$ cat src/rtl/cpu_types_pkg.sv
// Shared CPU type definitions.
// Provides: word_t, opcode_t, regbits_t, the HALT opcode constant,
// pcsrc_t (next-PC source select, shared with control_unit) and
// fetch_state_t (fetch stage state encoding).
package cpu_types_pkg;

  localparam int WORD_W   = 32;
  localparam int OPCODE_W = 6;
  localparam int REG_W    = 5;

  typedef logic [WORD_W-1:0]   word_t;
  typedef logic [OPCODE_W-1:0] opcode_t;
  typedef logic [REG_W-1:0]    regbits_t;

  localparam opcode_t HALT = 6'b111111;

  typedef enum logic [1:0] {
    PC_SEQ = 2'b00,
    PC_JR  = 2'b01,
    PC_BR  = 2'b10,
    PC_JMP = 2'b11
  } pcsrc_t;

  typedef enum logic [1:0] {
    FETCH  = 2'b00,
    DRAIN  = 2'b01,
    HALTED = 2'b10
  } fetch_state_t;

  // Sign-extended, word-scaled branch offset.
  function automatic word_t branch_offset(input logic [15:0] imm);
    return {{14{imm[15]}}, imm, 2'b00};
  endfunction

endpackage

$ cat src/rtl/npc_calc.sv
// Redirect resolution: decides whether the resolving instruction takes a
// control transfer and computes its target. Purely combinational.
// Ports:
//   en      - resolving instruction present
//   pcsrc   - next-PC source (seq / JR / branch / J,JAL)
//   branch  - 1 = BEQ sense, 0 = BNE sense
//   zero    - ALU zero flag
//   npc     - PC+4 of the resolving instruction
//   imm     - branch offset field
//   jaddr   - jump index field
//   rsdata  - rs value for JR
//   taken   - redirect taken
//   target  - redirect target address
module npc_calc
  import cpu_types_pkg::*;
(
  input  logic        en,
  input  pcsrc_t      pcsrc,
  input  logic        branch,
  input  logic        zero,
  input  word_t       npc,
  input  logic [15:0] imm,
  input  logic [25:0] jaddr,
  input  word_t       rsdata,
  output logic        taken,
  output word_t       target
);

  always_comb begin
    taken  = 1'b0;
    target = npc;
    case (pcsrc)
      PC_JR: begin
        taken  = en;
        // JR targets are passed through unaligned on purpose.
        target = rsdata;
      end
      PC_BR: begin
        // BEQ takes on zero, BNE takes on non-zero: taken when sense matches flag.
        taken  = en && (branch == zero);
        target = npc + branch_offset(imm);
      end
      PC_JMP: begin
        taken  = en;
        target = {npc[31:28], jaddr, 2'b00};
      end
      default: begin
        taken  = 1'b0;
        target = npc;
      end
    endcase
  end

endmodule

$ cat src/rtl/fetch_unit.sv
// Instruction fetch stage.
// Owns the PC, drives the instruction-memory request and holds one fetched
// instruction (with its PC+4) for decode. Applies redirects resolved
// downstream and stops fetching once a HALT has been handed to decode.
// Ports:
//   CLK, nRST                 - clock, async active-low reset
//   ihit, iload               - instruction memory response
//   iREN, iaddr               - instruction memory request (iaddr = pc)
//   id_valid, id_ready        - output buffer handshake with decode
//   id_instr, id_npc          - buffered instruction and its PC+4
//   res_*                     - redirect resolution from decode/execute
//   halted                    - HALT consumed, fetch stopped
module fetch_unit
  import cpu_types_pkg::*;
#(
  parameter word_t PC_INIT = 32'h0000_0000
) (
  input  logic        CLK,
  input  logic        nRST,
  input  logic        ihit,
  input  logic [31:0] iload,
  output logic        iREN,
  output logic [31:0] iaddr,
  output logic        id_valid,
  input  logic        id_ready,
  output logic [31:0] id_instr,
  output logic [31:0] id_npc,
  input  logic        res_en,
  input  logic [1:0]  res_pcsrc,
  input  logic        res_branch,
  input  logic        res_zero,
  input  logic [31:0] res_npc,
  input  logic [15:0] res_imm,
  input  logic [25:0] res_jaddr,
  input  logic [31:0] res_rsdata,
  output logic        halted
);

  fetch_state_t state_reg;
  word_t        pc_reg;
  logic         id_valid_reg;
  word_t        id_instr_reg;
  word_t        id_npc_reg;
  logic         halted_reg;

  logic         redirect_taken;
  word_t        redirect_target;
  word_t        pc_plus4;

  npc_calc u_npc_calc (
    .en     (res_en),
    .pcsrc  (pcsrc_t'(res_pcsrc)),
    .branch (res_branch),
    .zero   (res_zero),
    .npc    (res_npc),
    .imm    (res_imm),
    .jaddr  (res_jaddr),
    .rsdata (res_rsdata),
    .taken  (redirect_taken),
    .target (redirect_target)
  );

  assign pc_plus4 = pc_reg + 32'd4;

  // Request only when there is room in the buffer (or it drains this cycle).
  assign iREN     = (state_reg == FETCH) && (!id_valid_reg || id_ready);
  assign iaddr    = pc_reg;
  assign id_valid = id_valid_reg;
  assign id_instr = id_instr_reg;
  assign id_npc   = id_npc_reg;
  assign halted   = halted_reg;

  always_ff @(posedge CLK or negedge nRST) begin
    if (!nRST) begin
      state_reg    <= FETCH;
      pc_reg       <= PC_INIT;
      id_valid_reg <= 1'b0;
      id_instr_reg <= '0;
      id_npc_reg   <= '0;
      halted_reg   <= 1'b0;
    end else begin
      case (state_reg)
        HALTED: begin
          // Terminal: everything holds until reset.
        end
        default: begin
          if (redirect_taken) begin
            // Redirect wins over any coincident fetch and cancels a
            // wrong-path HALT waiting in the buffer.
            pc_reg       <= redirect_target;
            id_valid_reg <= 1'b0;
            state_reg    <= FETCH;
          end else if (iREN && ihit) begin
            id_instr_reg <= iload;
            id_npc_reg   <= pc_plus4;
            id_valid_reg <= 1'b1;
            pc_reg       <= pc_plus4;
            if (opcode_t'(iload[31:26]) == HALT) begin
              state_reg <= DRAIN;
            end
          end else if (id_ready && id_valid_reg) begin
            id_valid_reg <= 1'b0;
            if (state_reg == DRAIN) begin
              state_reg  <= HALTED;
              halted_reg <= 1'b1;
            end
          end
        end
      endcase
    end
  end

endmodule

$ cat config.mk
export PLATFORM = ihp-sg13g2
export DESIGN_NAME = fetch_unit
export DESIGN_NICKNAME = d
export VERILOG_FILES = /design/src/rtl/cpu_types_pkg.sv /design/src/rtl/npc_calc.sv /design/src/rtl/fetch_unit.sv
export SDC_FILE = /design/constraint.sdc
export NUM_CORES = 1
export LEC_CHECK = 0
export ABC_CLOCK_PERIOD_IN_PS = 2200
export BUFFER_PORTS_ARGS = -buffer_cell sg13g2_buf_4
export CAP_MARGIN = 25
export CORE_MARGIN = 22
export CORE_UTILIZATION = 45
export CTS_BUF_LIST = sg13g2_buf_8
export DETAILED_ROUTE_END_ITERATION = 10
export PLACE_DENSITY = 0.74
export RECOVER_POWER = 50
export SLEW_MARGIN = 15
export SYNTH_ARGS = -nofsm -noshare
export SYNTH_HDL_FRONTEND = slang
export SYNTH_HIERARCHICAL = 1
export SYNTH_SLANG_ARGS = --single-unit
export TNS_END_PERCENT = 1
$ cat constraint.sdc
create_clock -name CLK -period 2.2 [get_ports CLK]
set_input_delay 0.11 -clock CLK [delete_from_list [all_inputs] [get_ports CLK]]
set_output_delay 0.11 -clock CLK [all_outputs]
set_load 0.1 [all_outputs]
# ---- Word-level counts from Yosys, hierarchy flattened
# Index checks and enable logic that the tools add are counted.
dict set report totals {
  regBits 100
  in_bits 147
  out_inout_bits 99
}
dict set report classes {
  n_addsub 2
  n_eq_ne 8
  muxes 12
  bitwise_logic 3
  reduce_logical 16
}
# operator count
set op_table {}
lappend op_table {{one-hot mux 32 bit (3 select lines)} 1}
lappend op_table {{2-to-1 mux 32 bit} 2}
lappend op_table {{adder 32 x 3 -> 32 bit (second input constant)} 1}
lappend op_table {{adder 32 bit} 1}
lappend op_table {{2-to-1 mux 2 bit} 5}
lappend op_table {{equality test 2 bit (second input constant)} 3}
lappend op_table {{equality test 6 bit (second input constant)} 1}
lappend op_table {{nonzero test 3 bit} 2}
lappend op_table {{AND reduction 5 bit} 1}
lappend op_table {{equality test 2 x 1 -> 1 bit (second input constant)} 2}
lappend op_table {{logical AND 1 bit} 4}
lappend op_table {{AND reduction 2 bit} 2}
lappend op_table {{AND reduction 4 bit} 1}
lappend op_table {{2-to-1 mux 1 bit} 3}
lappend op_table {{!= test 3 x 2 -> 1 bit (second input constant)} 1}
lappend op_table {{inverter 1 bit} 3}
lappend op_table {{AND reduction 3 bit} 1}
lappend op_table {{zero test 2 bit} 1}
lappend op_table {{one-hot mux 1 bit (2 select lines)} 1}
lappend op_table {{nonzero test 2 bit} 1}
lappend op_table {{OR reduction 2 bit} 1}
lappend op_table {{equality test 1 bit} 1}
lappend op_table {{zero test 1 bit} 1}
lappend op_table {{logical OR 1 bit} 1}

# ---- Longest topological paths before layout
# Gate-level depths: netlist of the first run.
dict set report logic_depth {
  ltp_word 6
  ltp_mapped 17
}

# ---- By module
# The synthesis of the first run kept the hierarchy.
# module instances cells_per_inst area_each_um2
set modules_own_cells {}
lappend modules_own_cells {fetch_unit 1 495 9035.2}
lappend modules_own_cells {npc_calc 1 380 4201.8}

# ---- Least setup slack after synthesis of the first run
# OpenSTA, ideal clock, no wires.
dict set report synth_path {
  path_type {reg-to-reg}
  from {reg id_valid_reg, in the netlist id_valid}
  to {reg pc_reg[19], in the netlist iaddr[19]}
  setup_time_ps 142
  arrival_time_ps 1947
  slack_ps 111
  path_stages_with_launch 5
  cell_sequence {dfrbpq_1 > nor2b_1 > nor3_1 > nand3_1 > a221oi_1}
}
dict set report synth_via {
  elab_chain_cells 6
}
# element line_no
set synth_lines {}
lappend synth_lines {{from (decl)} fetch_unit.sv:41} ;# logic id_valid_reg;
lappend synth_lines {{from (signal assigned)} fetch_unit.sv:77} ;# id_valid_reg <= 1'b0;
lappend synth_lines {{from (signal assigned)} fetch_unit.sv:91} ;# id_valid_reg <= 1'b0;
lappend synth_lines {{from (signal assigned)} fetch_unit.sv:96} ;# id_valid_reg <= 1'b1;
lappend synth_lines {{zero test 1 bit} fetch_unit.sv:66} ;# assign iREN = (state_reg == FETCH) && (!id_valid_reg || id_ready);
lappend synth_lines {{logical OR 1 bit} fetch_unit.sv:66}
lappend synth_lines {{logical AND 1 bit} fetch_unit.sv:66}
lappend synth_lines {{net iREN} fetch_unit.sv:22} ;# output logic iREN,
lappend synth_lines {{logical AND 1 bit} fetch_unit.sv:93} ;# end else if (iREN && ihit) begin
lappend synth_lines {{nonzero test 2 bit (no source line)} n/a}
lappend synth_lines {{AND reduction 2 bit (no source line)} n/a}
lappend synth_lines {{to (signal assigned)} fetch_unit.sv:90} ;# pc_reg <= redirect_target;
lappend synth_lines {{to (signal assigned)} fetch_unit.sv:97} ;# pc_reg <= pc_plus4;
lappend synth_lines {{to (decl)} fetch_unit.sv:40} ;# word_t pc_reg;
# The timed path passes the listed nets, and every way through them passes these cells.
# A chain may end at the register's enable or synchronous reset.

# ---- Worst setup path after layout of the first run
dict set report layout_path {
  from {in res_npc[12]}
  to {reg pc_reg[23], in the netlist iaddr[23]}
}
dict set report layout_via {
  elab_chain_cells 3
}
# element line_no
set layout_lines {}
lappend layout_lines {{from (decl)} fetch_unit.sv:32} ;# input logic [31:0] res_npc,
lappend layout_lines {{adder 32 bit} npc_calc.sv:41} ;# target = npc + branch_offset(imm);
lappend layout_lines {{one-hot mux 32 bit (3 select lines)} npc_calc.sv:32} ;# case (pcsrc)
lappend layout_lines {{net redirect_target[23]} fetch_unit.sv:47} ;# word_t redirect_target;
lappend layout_lines {{2-to-1 mux 32 bit} fetch_unit.sv:87} ;# if (redirect_taken) begin
# The timed path passes the listed nets, and every way through them passes these cells.

==> impl_metrics.json, run 1 <==
{
  "outcome": "complete, but fails checks",
  "violations": "fanout limit",
  "endpoint_kind": "flip-flop",
  "wl_per_cell_um": 29.7,
  "syn_nets": 1022,
  "die_h_um": 216,
  "initialDrtViolationCount": 289,
  "drt_wl_total_um": 34200,
  "rsz0062_at_grt": "false",
  "placed_cells": 1121,
  "post-cts-setup-buffers": 0,
  "hp-class": "input port to flip-flop",
  "tap-cell-count": 0,
  "synth_area_leaders": "dfrbpq_1 37%, mux2_1 6.4%, o21ai_1 5.6%",
  "synthCells": 875,
  "worstPathRequired_ns": 2.29,
  "fin_crit_ns": 1.93,
  "first_pass_iters": 5,
  "path_max_fanout": 7,
  "slew_violations": 0,
  "fin_util_pct": 56.9,
  "dp_hpwl_um": 29000,
  "track_usage_pct": 9.80,
  "power_mw": 10.3,
  "grt_overflow_total": 0,
  "design_area_um2": 16600,
  "route.detailed.drc": 0,
  "ant_nets": 0,
  "p_leak_nw": 894,
  "ys_ff_latch": 100,
  "place_congestion": 0.552,
  "syn-cell-area_um2": 13200,
  "yosysMostFrequentCell": "dfrbpq_1",
  "syn_area_per_cell_um2": 15.1,
  "cp-start-kind": "input port",
  "clock_latency_ns": 0.23,
  "path_clk_slew_ns": 0.03,
  "viasPerCell": 6.32,
  "synth-main-ff-cell": "dfrbpq_1",
  "p_seq_share_pct": 39.1,
  "powerDensity_nw_per_um2": 620,
  "placed_area_um2": 16600,
  "fp-row-count": 45,
  "peakVddDrop_uv": 21000,
  "worst_pin_slew_ns": 0.471,
  "drv_fanout": 1,
  "nNetsFinal": 1287,
  "critPathArrivalTime_ns": 2.02,
  "grt_antenna_before_repair": 0,
  "chipWidth_um": 216,
  "pre_cts_slack_ns": 0.0501,
  "cts_resized": 0,
  "critPathKind": "input port to flip-flop",
  "cts.sinks": 100,
  "ys_warn_count": 4,
  "cts_tree": "done",
  "hold_viol_final": 0,
  "setup_viol": 0,
  "area.growth.synth_to_final_pct": 25.3,
  "io_buffer_count": 245,
  "vias": 7267,
  "clock_path_buffers": 2,
  "power.switching_mw": 4.85,
  "fin_setup_tns_ns": 0,
  "yosys.area.top_type": "dfrbpq_1",
  "cts_buffers": 17,
  "max_freq_ghz": 0.517,
  "clockPowerShare_pct": 10.0,
  "yosysTopAreaCellShare_pct": 37.0,
  "synthTopCellsByCount": "100 x dfrbpq_1, 87 x nand2_1, 82 x o21ai_1",
  "root_buffer": "buf_8",
  "r2r-start": "iaddr[3]",
  "grt_pass1_wl_um": 51400,
  "fp.dieArea_um2": 46400,
  "final_cells": 1150,
  "switching_share_pct": 47.1,
  "crit_start": "res_npc[12]",
  "grt_max_degree": 17,
  "synth_cell_types": 34,
  "synth_seq_area_share_pct": 37.0,
  "hold_ws_ns": 0.0693,
  "fin_crit_sh_pct": 87.9,
  "slew_headroom_pct": 81.2,
  "combPwrFrac_pct": 50.9,
  "p_int_mw": 5.44,
  "htree_levels": 4,
  "rrSetupSlack_ns": 0.42,
  "fin_ws_ns": 0.266,
  "skew_ns": 0.00337,
  "grt_pass1_vias": 7386,
  "core_area_um2": 29100,
  "hold_buffers": 0,
  "ios": 246,
  "drv_cap": 0,
  "drive_gt1_share_pct": 18.5,
  "floorplan.initialDensity_pct": 45.4,
  "hold_start": "iload[25]",
  "diodes": 0
}
-- worst paths after layout --
| kind | cells after the start | endpoint |
|---|---|---|
| max in group asynchronous | 4 | id_npc[1] |
| setup reg to reg | 6 | id_npc[22] |
| min in group asynchronous | 2 | id_instr[3] |
| hold reg to reg | 2 | id_npc[19] |
| hold / removal | 2 | id_instr[25] |
| setup / recovery | 13 | iaddr[23] |
-- worst max-delay path, cell delays in order --
cell and delay (ns):
buf_4 0.08, xnor2_1 0.20, nor3_2 0.11, a221oi_1 0.25
nor3_2 0.12, or3_1 0.17, o21ai_1 0.28, buf_2 0.19
a21oi_1 0.09, or4_1 0.19, nand3_1 0.05, nor2_1 0.05
nor4_1 0.13
-- logic make-up after synthesis --
family / count (synthesis) / share of synthesized area (%)
simple gates: 382 / 27.2
compound gates: 161 / 12.2
buf+inv: 118 / 7.63
flops: 100 / 37.0
mux: 59 / 9.90
xor+xnor: 55 / 6.03
-- layer usage --
layer   wire (µm)  vias to the layer above  global-route usage, %
Metal5          0                        -                      0
Metal4        807                        0                 0.0973
Metal2      16700                     3391                   23.2
Metal1          -                     3731                      -
Metal3      16700                      145                   16.6
-- power by group through the flow --
stage | clock [mW] | combinational, mW | sequential [mW]
floorplan | 0 | 1.49 | 6.61
global placement | 0 | 5.61 | 4.05
detailed placement | 0 | 5.62 | 4.08
CTS | 1.05 | 5.64 | 4.07
global route | 1.12 | 5.50 | 4.12
finish | 1.03 | 5.23 | 4.03
-- cells in the final DEF (no fill, tap or decap), types with 24 or more instances in the layout --
cell type	synthesis	routed
o21ai_1	82	82
nand2_1	87	87
a22oi_1	24	24
buf_4	10	181
nand4_1	28	28
inv_1	36	48
a21oi_1	30	30
mux2_1	47	47
xnor2_1	35	35
nand3_1	61	61
buf_1	47	143
nor3_1	26	26
dfrbpq_1	100	100
nor2_1	57	57
-- area by class of cell --
class                           count  area [µm²]
Multi-Input combinational cell    657        7330
Timing Repair Buffer              328        3700
Clock buffer                       17         401
Inverter                           36         196
Sequential cell                   100        4900
Fill cell                        1614       12600
Clock inverter                     12        65.3
Note: power is estimated with default switching activity, not from simulation.
==> inputs of run 2 (changes only) <==
Settings changed: ABC_CLOCK_PERIOD_IN_PS 2200 to 1800, CORE_UTILIZATION 45 to 30, PLACE_DENSITY 0.74 to 0.53, SETUP_SLACK_MARGIN from default to 0.2.
Clock period 2.2 ns to 1.8 ns, I/O delays scaled along.
==> impl_metrics.json, run 2 (synthesis results as in run 1) <==
{
  "fin_crit_sh_pct": 97.1,
  "diodes": 0,
  "first_pass_iters": 4,
  "slowest_stage": "a221oi_1",
  "wl_metal2_um": 19300,
  "htree_levels": 4,
  "tap-cell-count": 0,
  "crit_path_cell_trace": "buf_16 > xnor2_1 > buf_2 > nor3_2 > a221oi_1 > buf_2 > nor3_2 > or3_1 > o21ai_1 > buf_8 > buf_8 > and4_1 > nor4_2 > nand3b_1 > a22oi_1 > nand3_1",
  "drt_wl_total_um": 39300,
  "p_leak_nw": 1710,
  "dp_hpwl_um": 33100,
  "vias": 7508,
  "grt_pass1_wl_um": 58100,
  "ios": 246,
  "clock_path_buffers": 2,
  "path_delay_family": "simple AND/OR/NAND/NOR gates",
  "cts_tree": "done",
  "io_buffer_count": 245,
  "drive_gt1_share_pct": 22.2,
  "outcome": "complete, but fails checks",
  "clock_latency_ns": 0.24,
  "slew_violations": 0,
  "skew_ns": 0.00941,
  "fp.dieArea_um2": 64500,
  "grt_antenna_before_repair": 0,
  "fp-row-count": 55,
  "worstPathRequired_ns": 1.91,
  "cts_buffers": 17,
  "worst_pin_slew_ns": 0.452,
  "track_usage_pct": 7.96,
  "initialDrtViolationCount": 264,
  "viasPerCell": 6.03,
  "area.growth.synth_to_final_pct": 34.7,
  "fin_util_pct": 40.9,
  "cts.sinks": 100,
  "metal4_length_um": 772,
  "placed_area_um2": 17300,
  "drv_fanout": 1,
  "nFillCells": 2790,
  "root_buffer": "buf_8",
  "final_common_cell": "buf_1",
  "hp-class": "input port to flip-flop",
  "die_h_um": 254,
  "final_cell_mix": "200 x buf_1, 190 x buf_4, 100 x dfrbpq_1, 86 x nand2_1, 82 x o21ai_1",
  "grt_pass1_vias": 7960,
  "peakVddDrop_uv": 16000,
  "critPathKind": "input port to flip-flop",
  "path_max_fanout": 8,
  "core_area_um2": 43600,
  "endpoint_kind": "flip-flop",
  "grt_overflow_total": 0,
  "route.detailed.drc": 0,
  "rsz0062_at_grt": "true",
  "slew_headroom_pct": 82.0,
  "hold_viol_final": 0,
  "fin_crit_ns": 1.75,
  "grt_max_degree": 17,
  "slowest_delay_ns": 0.20,
  "critPathArrivalTime_ns": 1.86,
  "ant_nets": 0,
  "nNetsFinal": 1383,
  "critPathBufInv": 5,
  "place_congestion": 0.582,
  "cp-start-kind": "input port",
  "fin_setup_tns_ns": 0,
  "max_freq_ghz": 0.572,
  "routed-wl-metal3_um": 19200,
  "violations": "fanout limit",
  "wl_per_cell_um": 31.5,
  "chipWidth_um": 254,
  "floorplan.initialDensity_pct": 30.4,
  "setup_viol": 0,
  "hold_buffers": 0,
  "design_area_um2": 17800,
  "drv_cap": 0,
  "powerDensity_nw_per_um2": 724,
  "highest_layer": "Metal4",
  "path_clk_slew_ns": 0.03
}
run 2: layout make-up:
type | count | area [µm²] | share of cell area, %
multi-input combinational | 657 | 7480 | 41.9
sequential | 100 | 4900 | 27.5
timing repair buffer | 424 | 4790 | 26.9
clock buffer | 17 | 401 | 2.25
inverter | 36 | 196 | 1.10
clock inverter | 12 | 65.3 | 0.366
run 2: where the power goes:
part / internal, mW / switching [mW] / total [mW]
Sequential: 4.38 / 0.516 / 4.89
Combinational: 1.80 / 4.93 / 6.73
Clock: 0.709 / 0.581 / 1.29
Total: 6.89 / 6.03 / 12.9
run 2: metal layers:
| layer | vias up | GRT usage, % |
|---|---|---|
| Metal1 | 3923 | - |
| Metal2 | 3498 | 18.1 |
| Metal3 | 87 | 14.0 |
| Metal4 | 0 | 0.115 |
| Metal5 | - | 0 |
run 2: path summary, 6_finish.rpt:
check / startpoint / end / slack, ns / cells past startpoint
max in group asynchronous: nRST / iaddr[21] / 0.89 / 4
min: iload[21] / id_instr[21] / 0.04 / 2
min in group asynchronous: nRST / id_instr[0] / 0.20 / 1
max reg2reg: iaddr[10] / iaddr[25] / 0.27 / 6
min reg2reg: id_npc[3] / id_npc[3] / 0.28 / 2
max: res_imm[10] / iaddr[22] / 0.05 / 16
run 2: per-stage QoR:
stage,hold slack (ns),power [mW],worst slack (ns),std cells
after floorplan,0.187,9.91,0.0402,875
after global placement,0.274,12.0,-0.194,1206
after detailed placement,0.279,12.0,-0.232,1206
after CTS,0.0249,13.4,0.111,1241
after global routing,0.00163,13.5,-0.0482,1246
final,0.0443,12.9,0.0520,1246
run 2: timing repair:
item	4_1_cts	5_1_grt
setup endpoints to repair	17	20
pin swaps	5	56
setup buffers	6	5
endpoints found under the hold margin	0	0
gates resized for setup	7	30
